File: src/rtl/ped_button_request.sv
// ped_button_request
//
// Pedestrian push-button front end for the traffic-light controller. The raw
// asynchronous button is synchronised (2 flops), debounced, and rising edges of
// the debounced level are treated as presses. A press in IDLE latches a request
// that is held until the controller acknowledges the start of the pedestrian
// phase. After that, a lockout window ignores all presses and acknowledges.
//
// Optional feature (compile-time macro PED_WAIT_BLINK_EN):
//   defined   - wait_led_o blinks in PENDING with half-period BLINK_CYCLES,
//               starting high on PENDING entry.
//   undefined - wait_led_o is steady high in PENDING and no blink logic exists.
//
// Parameters:
//   DEBOUNCE_CYCLES - stable synchronised samples needed to accept a level change (1..65535)
//   LOCKOUT_CYCLES  - cycles after acknowledge during which presses are ignored (1..65535)
//   BLINK_CYCLES    - half-period of the wait lamp blink, optional feature only (1..65535)
//
// Ports:
//   clk_i         - system clock
//   rst_i         - asynchronous active-high reset
//   button_i      - raw pedestrian button, asynchronous, active-high
//   ack_i         - controller pulse: pedestrian phase started
//   request_o     - latched pedestrian request (high in PENDING)
//   press_pulse_o - one-cycle strobe on each accepted press
//   wait_led_o    - pedestrian "wait" lamp
//   press_count_o - saturating count of accepted presses
//   busy_o        - high while in LOCKOUT

module ped_button_request #(
  parameter int unsigned DEBOUNCE_CYCLES = 16,
  parameter int unsigned LOCKOUT_CYCLES  = 64,
  parameter int unsigned BLINK_CYCLES    = 8
) (
  input  logic       clk_i,
  input  logic       rst_i,
  input  logic       button_i,
  input  logic       ack_i,
  output logic       request_o,
  output logic       press_pulse_o,
  output logic       wait_led_o,
  output logic [7:0] press_count_o,
  output logic       busy_o
);

  // Elaboration-time range checks on the configuration.
  if (DEBOUNCE_CYCLES < 1 || DEBOUNCE_CYCLES > 65535) begin : gen_bad_debounce
    $error("DEBOUNCE_CYCLES out of range 1..65535");
  end
  if (LOCKOUT_CYCLES < 1 || LOCKOUT_CYCLES > 65535) begin : gen_bad_lockout
    $error("LOCKOUT_CYCLES out of range 1..65535");
  end
  if (BLINK_CYCLES < 1 || BLINK_CYCLES > 65535) begin : gen_bad_blink
    $error("BLINK_CYCLES out of range 1..65535");
  end

  localparam logic [15:0] DebLast  = 16'(DEBOUNCE_CYCLES - 1);
  localparam logic [15:0] LockLast = 16'(LOCKOUT_CYCLES - 1);

  typedef enum logic [1:0] {
    StIdle    = 2'b00,
    StPending = 2'b01,
    StLockout = 2'b10
  } state_e;

  // ---------------------------------------------------------------------------
  // Two-flop synchroniser; the only place button_i is sampled.
  // ---------------------------------------------------------------------------
  logic sync1_q, sync2_q;

  always_ff @(posedge clk_i or posedge rst_i) begin
    if (rst_i) begin
      sync1_q <= 1'b0;
      sync2_q <= 1'b0;
    end else begin
      sync1_q <= button_i;
      sync2_q <= sync1_q;
    end
  end

  // ---------------------------------------------------------------------------
  // Debounce: count consecutive samples that differ from the accepted level.
  // Any sample that agrees with the accepted level restarts the count.
  // ---------------------------------------------------------------------------
  logic        deb_q, deb_d;
  logic [15:0] deb_cnt_q, deb_cnt_d;
  logic        press;

  always_comb begin
    deb_d     = deb_q;
    deb_cnt_d = deb_cnt_q;
    if (sync2_q == deb_q) begin
      deb_cnt_d = '0;
    end else if (deb_cnt_q >= DebLast) begin
      deb_d     = sync2_q;
      deb_cnt_d = '0;
    end else begin
      deb_cnt_d = deb_cnt_q + 16'd1;
    end
  end

  always_ff @(posedge clk_i or posedge rst_i) begin
    if (rst_i) begin
      deb_q     <= 1'b0;
      deb_cnt_q <= '0;
    end else begin
      deb_q     <= deb_d;
      deb_cnt_q <= deb_cnt_d;
    end
  end

  // Press is taken from the next-state level so that the FSM, the strobe and
  // the counter all update on the same edge as the debounced level rises.
  assign press = deb_d & ~deb_q;

  // ---------------------------------------------------------------------------
  // Request FSM
  // ---------------------------------------------------------------------------
  state_e      state_q, state_d;
  logic [15:0] lock_cnt_q, lock_cnt_d;
  logic        accept;

  always_comb begin
    state_d    = state_q;
    lock_cnt_d = lock_cnt_q;
    accept     = 1'b0;
    unique case (state_q)
      StIdle: begin
        if (press) begin
          state_d = StPending;
          accept  = 1'b1;
        end
      end
      StPending: begin
        // ack_i has priority: a press arriving on the same edge is simply ignored.
        if (ack_i) begin
          state_d    = StLockout;
          lock_cnt_d = LockLast;
        end
      end
      StLockout: begin
        if (lock_cnt_q == '0) begin
          state_d = StIdle;
        end else begin
          lock_cnt_d = lock_cnt_q - 16'd1;
        end
      end
      default: begin
        state_d = StIdle;
      end
    endcase
  end

  always_ff @(posedge clk_i or posedge rst_i) begin
    if (rst_i) begin
      state_q    <= StIdle;
      lock_cnt_q <= '0;
    end else begin
      state_q    <= state_d;
      lock_cnt_q <= lock_cnt_d;
    end
  end

  // ---------------------------------------------------------------------------
  // Press strobe and saturating press counter
  // ---------------------------------------------------------------------------
  logic       press_pulse_q;
  logic [7:0] press_count_q, press_count_d;

  always_comb begin
    press_count_d = press_count_q;
    if (accept && (press_count_q != 8'hFF)) begin
      press_count_d = press_count_q + 8'd1;
    end
  end

  always_ff @(posedge clk_i or posedge rst_i) begin
    if (rst_i) begin
      press_pulse_q <= 1'b0;
      press_count_q <= '0;
    end else begin
      press_pulse_q <= accept;
      press_count_q <= press_count_d;
    end
  end

  // ---------------------------------------------------------------------------
  // Wait lamp
  // ---------------------------------------------------------------------------
`ifdef PED_WAIT_BLINK_EN
  localparam logic [15:0] BlinkLast = 16'(BLINK_CYCLES - 1);

  logic [15:0] blink_cnt_q, blink_cnt_d;
  logic        blink_q, blink_d;

  // Phase restarts high on every state change so PENDING always opens lit.
  always_comb begin
    blink_cnt_d = blink_cnt_q;
    blink_d     = blink_q;
    if (state_d != state_q) begin
      blink_cnt_d = '0;
      blink_d     = 1'b1;
    end else if (state_q == StPending) begin
      if (blink_cnt_q >= BlinkLast) begin
        blink_cnt_d = '0;
        blink_d     = ~blink_q;
      end else begin
        blink_cnt_d = blink_cnt_q + 16'd1;
      end
    end
  end

  always_ff @(posedge clk_i or posedge rst_i) begin
    if (rst_i) begin
      blink_cnt_q <= '0;
      blink_q     <= 1'b1;
    end else begin
      blink_cnt_q <= blink_cnt_d;
      blink_q     <= blink_d;
    end
  end

  assign wait_led_o = (state_q == StPending) & blink_q;
`else
  assign wait_led_o = (state_q == StPending);
`endif

  // ---------------------------------------------------------------------------
  // Outputs (pure decodes of registered state; all zero in reset)
  // ---------------------------------------------------------------------------
  assign request_o     = (state_q == StPending);
  assign busy_o        = (state_q == StLockout);
  assign press_pulse_o = press_pulse_q;
  assign press_count_o = press_count_q;

endmodule

File: config.mk
export PLATFORM = ihp-sg13g2
export DESIGN_NAME = ped_button_request
export DESIGN_NICKNAME = d
export VERILOG_FILES = /design/src/rtl/ped_button_request.sv
export SDC_FILE = /design/constraint.sdc
export NUM_CORES = 1
export LEC_CHECK = 0
export BUFFER_PORTS_ARGS = -buffer_cell sg13g2_buf_4
export CAP_MARGIN = 15
export CORE_AREA = 20 20 102 105
export DETAILED_ROUTE_END_ITERATION = 6
export DIE_AREA = 0 0 122 125
export HOLD_SLACK_MARGIN = 0.1
export PLACE_DENSITY_LB_ADDON = 0.12
export SYNTH_ARGS = -nofsm -noshare
export SYNTH_HDL_FRONTEND = slang
export SYNTH_SLANG_ARGS = --single-unit
File: constraint.sdc
create_clock -name clk_i -period 1.2 [get_ports clk_i]
set_input_delay 0.3 -clock clk_i [delete_from_list [all_inputs] [get_ports clk_i]]
set_output_delay 0.3 -clock clk_i [all_outputs]
set_load 0.02 [all_outputs]
== Word-level counts from Yosys, hierarchy flattened ==
Index checks and enable logic that the tools add are counted.
Operators by class
  add/subtract/negate cells: 3
  $mul: 0
  div/mod/pow operators: 0
  $lt $le $gt $ge: 1
  eq/ne operators: 8
  shift-type cells: 0
  muxes and demuxes: 13
  bitwise logic cells: 2
  reductions and logical operators: 6
Operators with widths (number)
  two-way mux 16 bit: 4
  one-hot mux 16 bit (2 select lines): 1
  adder 16 x 1 -> 16 bit (second input constant): 1
  greater-or-equal comparator 16 x 4 -> 1 bit (second input constant): 1
  logical NOT 16 bit: 1
  subtractor 16 x 1 -> 16 bit (second input constant): 1
  adder 8 x 1 -> 8 bit (second input constant): 1
  != test 8 bit (second input constant): 1
  two-way mux 2 bit: 3
  != test 2 bit (second input constant): 3
  one-hot mux 2 bit (3 select lines): 1
  AND reduction 3 bit: 2
  two-way mux 1 bit: 4
  equality test 2 x 1 -> 1 bit (second input constant): 1
  equality test 2 bit (second input constant): 1
  logical NOT 2 bit: 1
  != test 2 x 1 -> 1 bit (second input constant): 1
  nonzero test 2 bit: 1
  bitwise AND 1 bit: 1
  equality test 1 bit: 1
  logical AND 1 bit: 1
  NOT 1 bit: 1
Word-level totals
  register bits after elaboration: 46
  latch bits: 0
  bits in writable memories: 0
  ROM bits: 0
  bits of input ports: 4
  output and inout port bits: 12
  logic and storage cells: 41
  memories kept: 0

== Longest topological paths before layout ==
Gate-level depths: netlist (run 1).
  depth in word-level cells: 7
  gate-level depth with buffers: 6
  depth with buffers taken out: 5

== Least setup slack after synthesis (run 1) ==
No wires, ideal clock.
  path type: register to register
  start point: register lock_cnt_q[1]
  end point: register lock_cnt_q[0]
  library setup time: 0.122 ns
  arrival: 1.192 ns
  data required time: 1.078 ns
  setup slack: -0.114 ns
  stages on the path, launching flop included: 7
  path buffers: 2
  period minus slack after synthesis: 1.314 ns
  cells stage by stage: dfrbpq_1 > or4_1 > buf_4 > or4_1 > buf_4 > o21ai_1 > mux2_1
Between the ends
  word-level cells in the longest chain between the ends: 3
Ends and longest elaborated chain
  start, declared: RTL line 120  | logic [15:0] lock_cnt_q, lock_cnt_d;
  start signal, assigned: RTL line 160  | lock_cnt_q <= lock_cnt_d;
  logical NOT 16 bit: RTL line 142  | if (lock_cnt_q == '0) begin
  != test 2 bit (no source line)
  AND reduction 3 bit (no source line)
Every way passes these cells.
A chain may end at the register's enable or synchronous reset.

== Worst setup path after layout (run 1) ==
  start point: register lock_cnt_q[5]
  end point: register lock_cnt_q[14]
Between the ends
  word-level cells in the longest chain between the ends: 3
  elaborated cells on any way between the ends: 6
  classes of those cells: add/sub: 1; eq/ne: 1; mux: 2; reduce/logical: 2
Ends and longest elaborated chain (RTL line)
  subtractor 16 x 1 -> 16 bit / logical NOT 16 bit (equally long branches): 145, 142
  two-way mux 16 bit / != test 2 bit (equally long branches)
  one-hot mux 16 bit (2 select lines) / AND reduction 3 bit (equally long branches)
Parallel ways exist; a longest one is shown, timed or not. The select of a mux whose other input is x is not followed.

==> results of run 1 <==
[repair_timing]
action / 4_1_cts / 5_1_grt
setup buffers: 0 / 4
endpoints found under the setup margin: 2 / 16
gates cloned: 0 / 0
pin swaps: 0 / 6
resized for setup: 2 / 4
[per-layer routing]
layer / global-route usage / part of all wire
Metal5: 0 / 0
Metal2: 0.123 / 0.56
Metal4: 0.00122 / 0.026
Metal3: 0.0736 / 0.42
[power breakdown]
group	total, µW	switching, µW	internal (µW)
Sequential	1650	25.4	1620
Combinational	252	157	95.5
Clock	562	272	289
[worst paths after layout]
kind	slack [ns]	end	startpoint
worst max-delay path	-0.0005	lock_cnt_q[14]	lock_cnt_q[5]
worst min-delay path	0.16	sync1_q	button_i
worst max register to register	-0.0005	lock_cnt_q[14]	lock_cnt_q[5]
worst min register to register	0.21	sync2_q	sync1_q
max in group asynchronous	0.53	deb_cnt_q[3]	rst_i
min in group asynchronous	0.31	lock_cnt_q[7]	rst_i
[layout by cell type (no fill, tap or decap), types with 3 or more instances in the layout]
master    instances
inv_1            17
xor2_1            4
buf_2             7
o21ai_1          11
nor2b_1           4
xnor2_1           5
a21oi_1           7
a21o_1            4
nand3_1           5
nand2b_1          4
nor4_1            7
and2_1            5
nor2_1            8
buf_4            24
nand3b_1          3
nor3_1           15
buf_1            25
nand2_1          11
mux2_1            7
or4_1             3
dfrbpq_1         32
[layout make-up]
type,count,area (µm²)
clock buffers,9,131
multi-input cells,119,1280
clock inverters,6,32.7
flip-flops and latches,34,1670
inverters,11,59.9
fillers,344,2840
repair buffers,47,463
[worst max-delay path: stages, from the launching register on]
cell	delay, ns
dfrbpq_1	0.18
or4_2	0.25
or4_1	0.24
buf_1	0.10
nor4_2	0.13
mux2_1	0.19
[kinds of logic (layout without fill, tap and decap cells)]
family	Yosys count	count (layout)	share of synthesized area
compound gates	25	25	0.0808
simple gates	78	78	0.244
flops	34	34	0.549
mux	7	7	0.0419
buf+inv	18	73	0.0413
xor+xnor	9	9	0.0431
[flip-flops by register name, indices dropped and copies added (netlist names)]
register       flops
sync2_q            1
deb_q              1
press_pulse_o      1
press_count_o      8
deb_cnt_q          4
sync1_q            1
lock_cnt_q        16
state_q            2
[through the flow]
step           utilization  power, µW  setup WS [ns]  hold slack, ns
2_1_floorplan            -       1810        -0.0845           0.184
3_3_place_gp         0.525       1890         0.0196           0.187
3_5_place_dp         0.525       1910        0.00187           0.192
4_1_cts              0.554       2480         0.0122           0.152
5_1_grt              0.561       2570        -0.0382           0.136
6_report             0.561       2460      -0.000544           0.163
==> results.sh, run 1 <==
export IMPL_num_antenna_cells=0
export IMPL_vias_per_cell=6.04
export IMPL_avgRoutedWirePerCell_um=22.1
export IMPL_synth_area_leaders="dfrbpq_1 55%, nor3_1 5.1%, mux2_1 4.2%"
export IMPL_fin_skew_ns=0.00393
export IMPL_ctsHoldBuffers=0
export IMPL_cts_buffers=9
export IMPL_avgSynthCellArea_um2=17.7
export IMPL_synth_nets=175
export IMPL_setup_slack_ns=-0.000544
export IMPL_outcome="finished, violations left"
export IMPL_synth_cells=171
export IMPL_first_iter_violations=77
export IMPL_grt_pass1_vias=1374
export IMPL_cp_end_kind="flop"
export IMPL_ys_flop_type="dfrbpq_1"
export IMPL_die_area_um2=15300
export IMPL_grt_max_degree=9
export IMPL_hold_viol_final=0
export IMPL_start_util=0.468
export IMPL_yosysWarnings=1
export IMPL_placed_cell_area_um2=3400
export IMPL_grt_pass1_wl_um=8020
export IMPL_drv_fanout=0
export IMPL_slew_headroom=0.885
export IMPL_routed_wl_um=4990
export IMPL_worstHoldPathType="primary input to flop"
export IMPL_fin_cells=226
export IMPL_syn2layout_area_growth_pct=19.9
export IMPL_cp_start_kind="flop"
export IMPL_power_density_nw_per_um2=677
export IMPL_port_buffer_count=15
export IMPL_ctsRootBufferMaster="buf_4"
export IMPL_crit_arrival_ns=1.31
export IMPL_max_freq_ghz=0.833
export IMPL_wl_metal3_um=2080
export IMPL_drc_errors=0
export IMPL_path_class="flop to flop"
export IMPL_dr_wl_metal4_um=129
export IMPL_drt_pass1_iter_count=4
export IMPL_slew_viol_final=0
export IMPL_drt_metal2_wl_um=2780
export IMPL_setup_viol=1
export IMPL_grt_use_total=0.0482
export IMPL_core_area_um2=6480
export IMPL_whs_path_depth=1
export IMPL_period_share=1.00
export IMPL_antenna_found_initial=0
export IMPL_rsz0062_at_grt="true"
export IMPL_max_cap_violations=0
export IMPL_required_ns=1.31
export IMPL_min_period_ns=1.20
export IMPL_tritoncts="built"
export IMPL_final_nets=226
export IMPL_postRouteAntennaNets=0
export IMPL_peakVddDrop_uv=7560
export IMPL_dp_hpwl_um=3750
export IMPL_cp_max_fo=5
export IMPL_seq_area_frac_synth=0.549
export IMPL_yosys_cell_types_count=26
export IMPL_ys_ff_latch=34
export IMPL_cts_htree_levels=3
export IMPL_gr_total_overflow=0
export IMPL_yosys_area_top_type_share=0.549
export IMPL_fin_tns_setup_ns=-0.000544
export IMPL_vias=1366
export IMPL_clkLatencyLatePin_ns=0.22
export IMPL_clkSinkCount=34
export IMPL_pin_count=16
export IMPL_drive_gt1_frac=0.181
export IMPL_taps=0
export IMPL_design_area_um2=3640
export IMPL_synth_area_leader_cell="dfrbpq_1"
export IMPL_rows=21
export IMPL_p_leak_uw=0.199
export IMPL_place_inst=207
export IMPL_reg2reg_depth=5
export IMPL_gp_congestion=0.463
export IMPL_cts_buffer_depth=2
export IMPL_yosys_top_cells_count="34 x dfrbpq_1, 17 x nor3_1, 11 x inv_1, 11 x nand2_1, 11 x o21ai_1"
export IMPL_synth_area_um2=3030
export IMPL_die_y_um=125
export IMPL_clk_pin_slew_ns=0.04
export IMPL_die_w_um=122
export IMPL_violations="setup timing"
export IMPL_synth_most_common_cell="dfrbpq_1"
export IMPL_worst_pin_slew_ns=0.289
Power figures use the tool's default switching activity.
==> run 2: changes to the inputs <==
--- a/config.mk
+++ b/config.mk
@@ -5,11 +5,12 @@
 export SDC_FILE = /design/constraint.sdc
 export NUM_CORES = 1
 export LEC_CHECK = 0
+export ABC_AREA = 1
 export BUFFER_PORTS_ARGS = -buffer_cell sg13g2_buf_4
 export CAP_MARGIN = 15
-export CORE_AREA = 20 20 102 105
+export CORE_AREA = 20 20 101 104
 export DETAILED_ROUTE_END_ITERATION = 6
-export DIE_AREA = 0 0 122 125
+export DIE_AREA = 0 0 121 124
 export HOLD_SLACK_MARGIN = 0.1
 export PLACE_DENSITY_LB_ADDON = 0.12
 export SYNTH_ARGS = -nofsm -noshare
==> run 2 against run 1 <==
The flow still finishes with violations (setup timing). Utilization rose by 3.5 points. Synthesized cell count rose by 14%. Final cell count increased by 19%. Setup slack worse by 0.16 ns. Design area increased by 5.0%. Via count grew 4.2%. Sequential share of layout area is 2.0 points lower. Flip-flop and latch count is the same. Clock skew increased by 0.0039 ns. Die area shrank 1.6%. Worst hold slack improved by 0.0022 ns. Clock-buffer cell count rose by 1.
==> results.sh, run 2 <==
export IMPL_outcome="finished, violations left"
export IMPL_violations="setup timing"
export IMPL_die_w_um=121
export IMPL_drt_metal2_wl_um=2920
export IMPL_max_freq_ghz=0.734
export IMPL_grt_use_total=0.0495
export IMPL_slew_viol_final=0
export IMPL_grt_max_degree=9
export IMPL_design_area_um2=3820
export IMPL_num_antenna_cells=0
export IMPL_synth_cells=195
export IMPL_pin_count=16
export IMPL_die_area_um2=15000
export IMPL_path_class="flop to flop"
export IMPL_drt_pass1_iter_count=4
export IMPL_peakVddDrop_uv=4900
export IMPL_yosys_area_share_simple=0.287
export IMPL_clkLatencyLatePin_ns=0.22
export IMPL_max_cap_violations=0
export IMPL_ctsHoldBuffers=0
export IMPL_grtUsagemetal4=0
export IMPL_min_period_ns=1.36
export IMPL_worstHoldPathType="primary input to flop"
export IMPL_r2r_start="lock_cnt_q[0]"
export IMPL_top_register="lock_cnt_q"
export IMPL_gp_congestion=0.453
export IMPL_clk_pin_slew_ns=0.04
export IMPL_die_y_um=124
export IMPL_taps=0
export IMPL_seq_area_frac_synth=0.557
export IMPL_cts_buffer_depth=2
export IMPL_cp_start_kind="flop"
export IMPL_gr_total_overflow=0
export IMPL_power_density_nw_per_um2=550
export IMPL_metal3_usage=0.0749
export IMPL_postRouteAntennaNets=0
export IMPL_vias=1424
export IMPL_cp_startpoint="lock_cnt_q[0]"
export IMPL_dp_hpwl_um=3790
export IMPL_vias_per_cell=5.27
export IMPL_yosys_area_top_type_share=0.557
export IMPL_antenna_found_initial=0
export IMPL_routed_wl_um=5040
export IMPL_synth_nets=199
export IMPL_avgSynthCellArea_um2=15.3
export IMPL_grt_use_metal2=0.129
export IMPL_slew_headroom=0.912
export IMPL_drc_errors=0
export IMPL_postLayoutCoreUtil=0.597
export IMPL_worstHoldStart="button_i"
export IMPL_ys_flop_type="dfrbpq_1"
export IMPL_first_iter_violations=106
export IMPL_dp_slack_ns=-0.174
export IMPL_avgRoutedWirePerCell_um=18.7
export IMPL_start_util=0.467
export IMPL_dr_wl_metal4_um=119
export IMPL_grt_pass1_wl_um=8340
export IMPL_synth_comb_area_leader="simple AND/OR/NAND/NOR gates"
export IMPL_yosys_cell_types_count=22
export IMPL_wl_metal3_um=2000
export IMPL_ctsRootBufferMaster="buf_4"
export IMPL_clkSinkCount=34
export IMPL_rsz0062_at_grt="true"
export IMPL_yosys_top_cells_count="43 x nand2_1, 34 x dfrbpq_1, 27 x inv_1, 21 x nand3_1, 17 x nor2_1"
export IMPL_setup_viol=17
export IMPL_synth_area_um2=2990
export IMPL_rows=21
export IMPL_fin_skew_ns=0.00780
export IMPL_hold_viol_final=0
export IMPL_synth_mux_area_frac=0
export IMPL_required_ns=1.31
export IMPL_top_usage_layer="Metal2"
export IMPL_drv_fanout=0
export IMPL_syn2layout_area_growth_pct=27.7
export IMPL_synth_xor_area_frac=0.0291
export IMPL_placed_cell_area_um2=3490
export IMPL_final_common_cell="buf_1"
export IMPL_final_nets=269
export IMPL_ys_ff_latch=34
export IMPL_yosysWarnings=1
export IMPL_tritoncts="built"
export IMPL_cp_end_kind="flop"
export IMPL_p_leak_uw=0.184
export IMPL_crit_arrival_ns=1.47
export IMPL_synth_compound_area_frac=0.0649
export IMPL_largest_reg_flops=16
export IMPL_synth_most_common_cell="nand2_1"
export IMPL_core_area_um2=6400
export IMPL_port_buffer_count=15
export IMPL_final_cell_mix="40 x buf_1, 33 x nand2_1, 32 x inv_1"
export IMPL_drive_gt1_frac=0.237
export IMPL_cts_buffers=9
export IMPL_worst_pin_slew_ns=0.221
export IMPL_setup_slack_ns=-0.162
export IMPL_synth_area_leader_cell="dfrbpq_1"
export IMPL_cp_max_fo=3
export IMPL_cts_htree_levels=3
export IMPL_synth_area_leaders="dfrbpq_1 56%, nand2_1 10%, nand3_1 6.4%"
export IMPL_grt_pass1_vias=1459
export IMPL_period_share=1.14
run 2: cell count changes after synthesis, moves of 4 or more:
cell,previous run,this run
nand2_1,11,43
inv_1,11,27
nand3_1,5,21
nor3_1,17,4
nor2_1,9,17
nor4_1,8,0
mux2_1,7,0
a21oi_1,8,14
and2_1,5,0
o21ai_1,11,6
nand2b_1,5,1
run 2: cell type report:
| type | count | area [µm²] |
|---|---|---|
| fill | 350 | 2580 |
| inverter | 27 | 149 |
| multi-input combinational | 130 | 1220 |
| clock inverter | 6 | 32.7 |
| timing repair buffer | 63 | 608 |
| sequential | 34 | 1680 |
| clock buffer | 10 | 138 |
run 2: worst paths after layout:
check	end	slack, ns	cells past startpoint
max reg2reg	lock_cnt_q[5]	-0.16	11
min in group asynchronous	lock_cnt_q[6]	0.44	3
min	sync1_q	0.16	1
max	lock_cnt_q[5]	-0.16	11
max in group asynchronous	deb_cnt_q[3]	0.54	4
min reg2reg	sync2_q	0.20	0
run 2: cells by family after synthesis:
group / after synthesis
AO/OA/AOI/OAI: 21
flip-flops: 34
XOR/XNOR: 6
buffers and inverters: 31
AND/OR/NAND/NOR: 103
run 2: metrics by stage:
step / hold WS (ns) / instances / setup TNS (ns) / total power [µW]
global route: 0.138 / 270 / -5.11 / 2170
finish: 0.165 / 270 / -2.35 / 2100
global placement: 0.188 / 243 / -1.86 / 1530
CTS: 0.154 / 263 / -2.17 / 2120
floorplan: 0.184 / 195 / -3.26 / 1520
detailed placement: 0.193 / 243 / -2.30 / 1540
run 2: critical path: stages, from the launching register on:
cell	delay, ns
dfrbpq_2	0.19
nor2_2	0.06
nand4_1	0.13
nor3_2	0.11
nand4_1	0.17
nor3_2	0.13
nand3_1	0.11
nand2_2	0.06
nand2_2	0.08
buf_2	0.11
nor2_1	0.06
nor2b_1	0.04
run 2: per-layer routing:
| metal | vias to the layer above | part of all wire |
|---|---|---|
| Metal1 | 797 | - |
| Metal5 | - | 0 |
| Metal2 | 604 | 0.58 |
| Metal3 | 23 | 0.40 |
| Metal4 | 0 | 0.024 |
run 2: repair_timing:
item / 4_1_cts / 5_1_grt
pin swaps: 5 / 7
resized for setup: 4 / 19
setup buffers: 5 / 8
hold endpoints to repair: 0 / 0
endpoints found under the setup margin: 18 / 24
run 2: power by group:
| part | switching (µW) | internal (µW) | total (µW) |
|---|---|---|---|
| clock network | 279 | 299 | 577 |
| logic | 21.4 | 12.4 | 33.8 |
| registers | 3.78 | 1480 | 1490 |
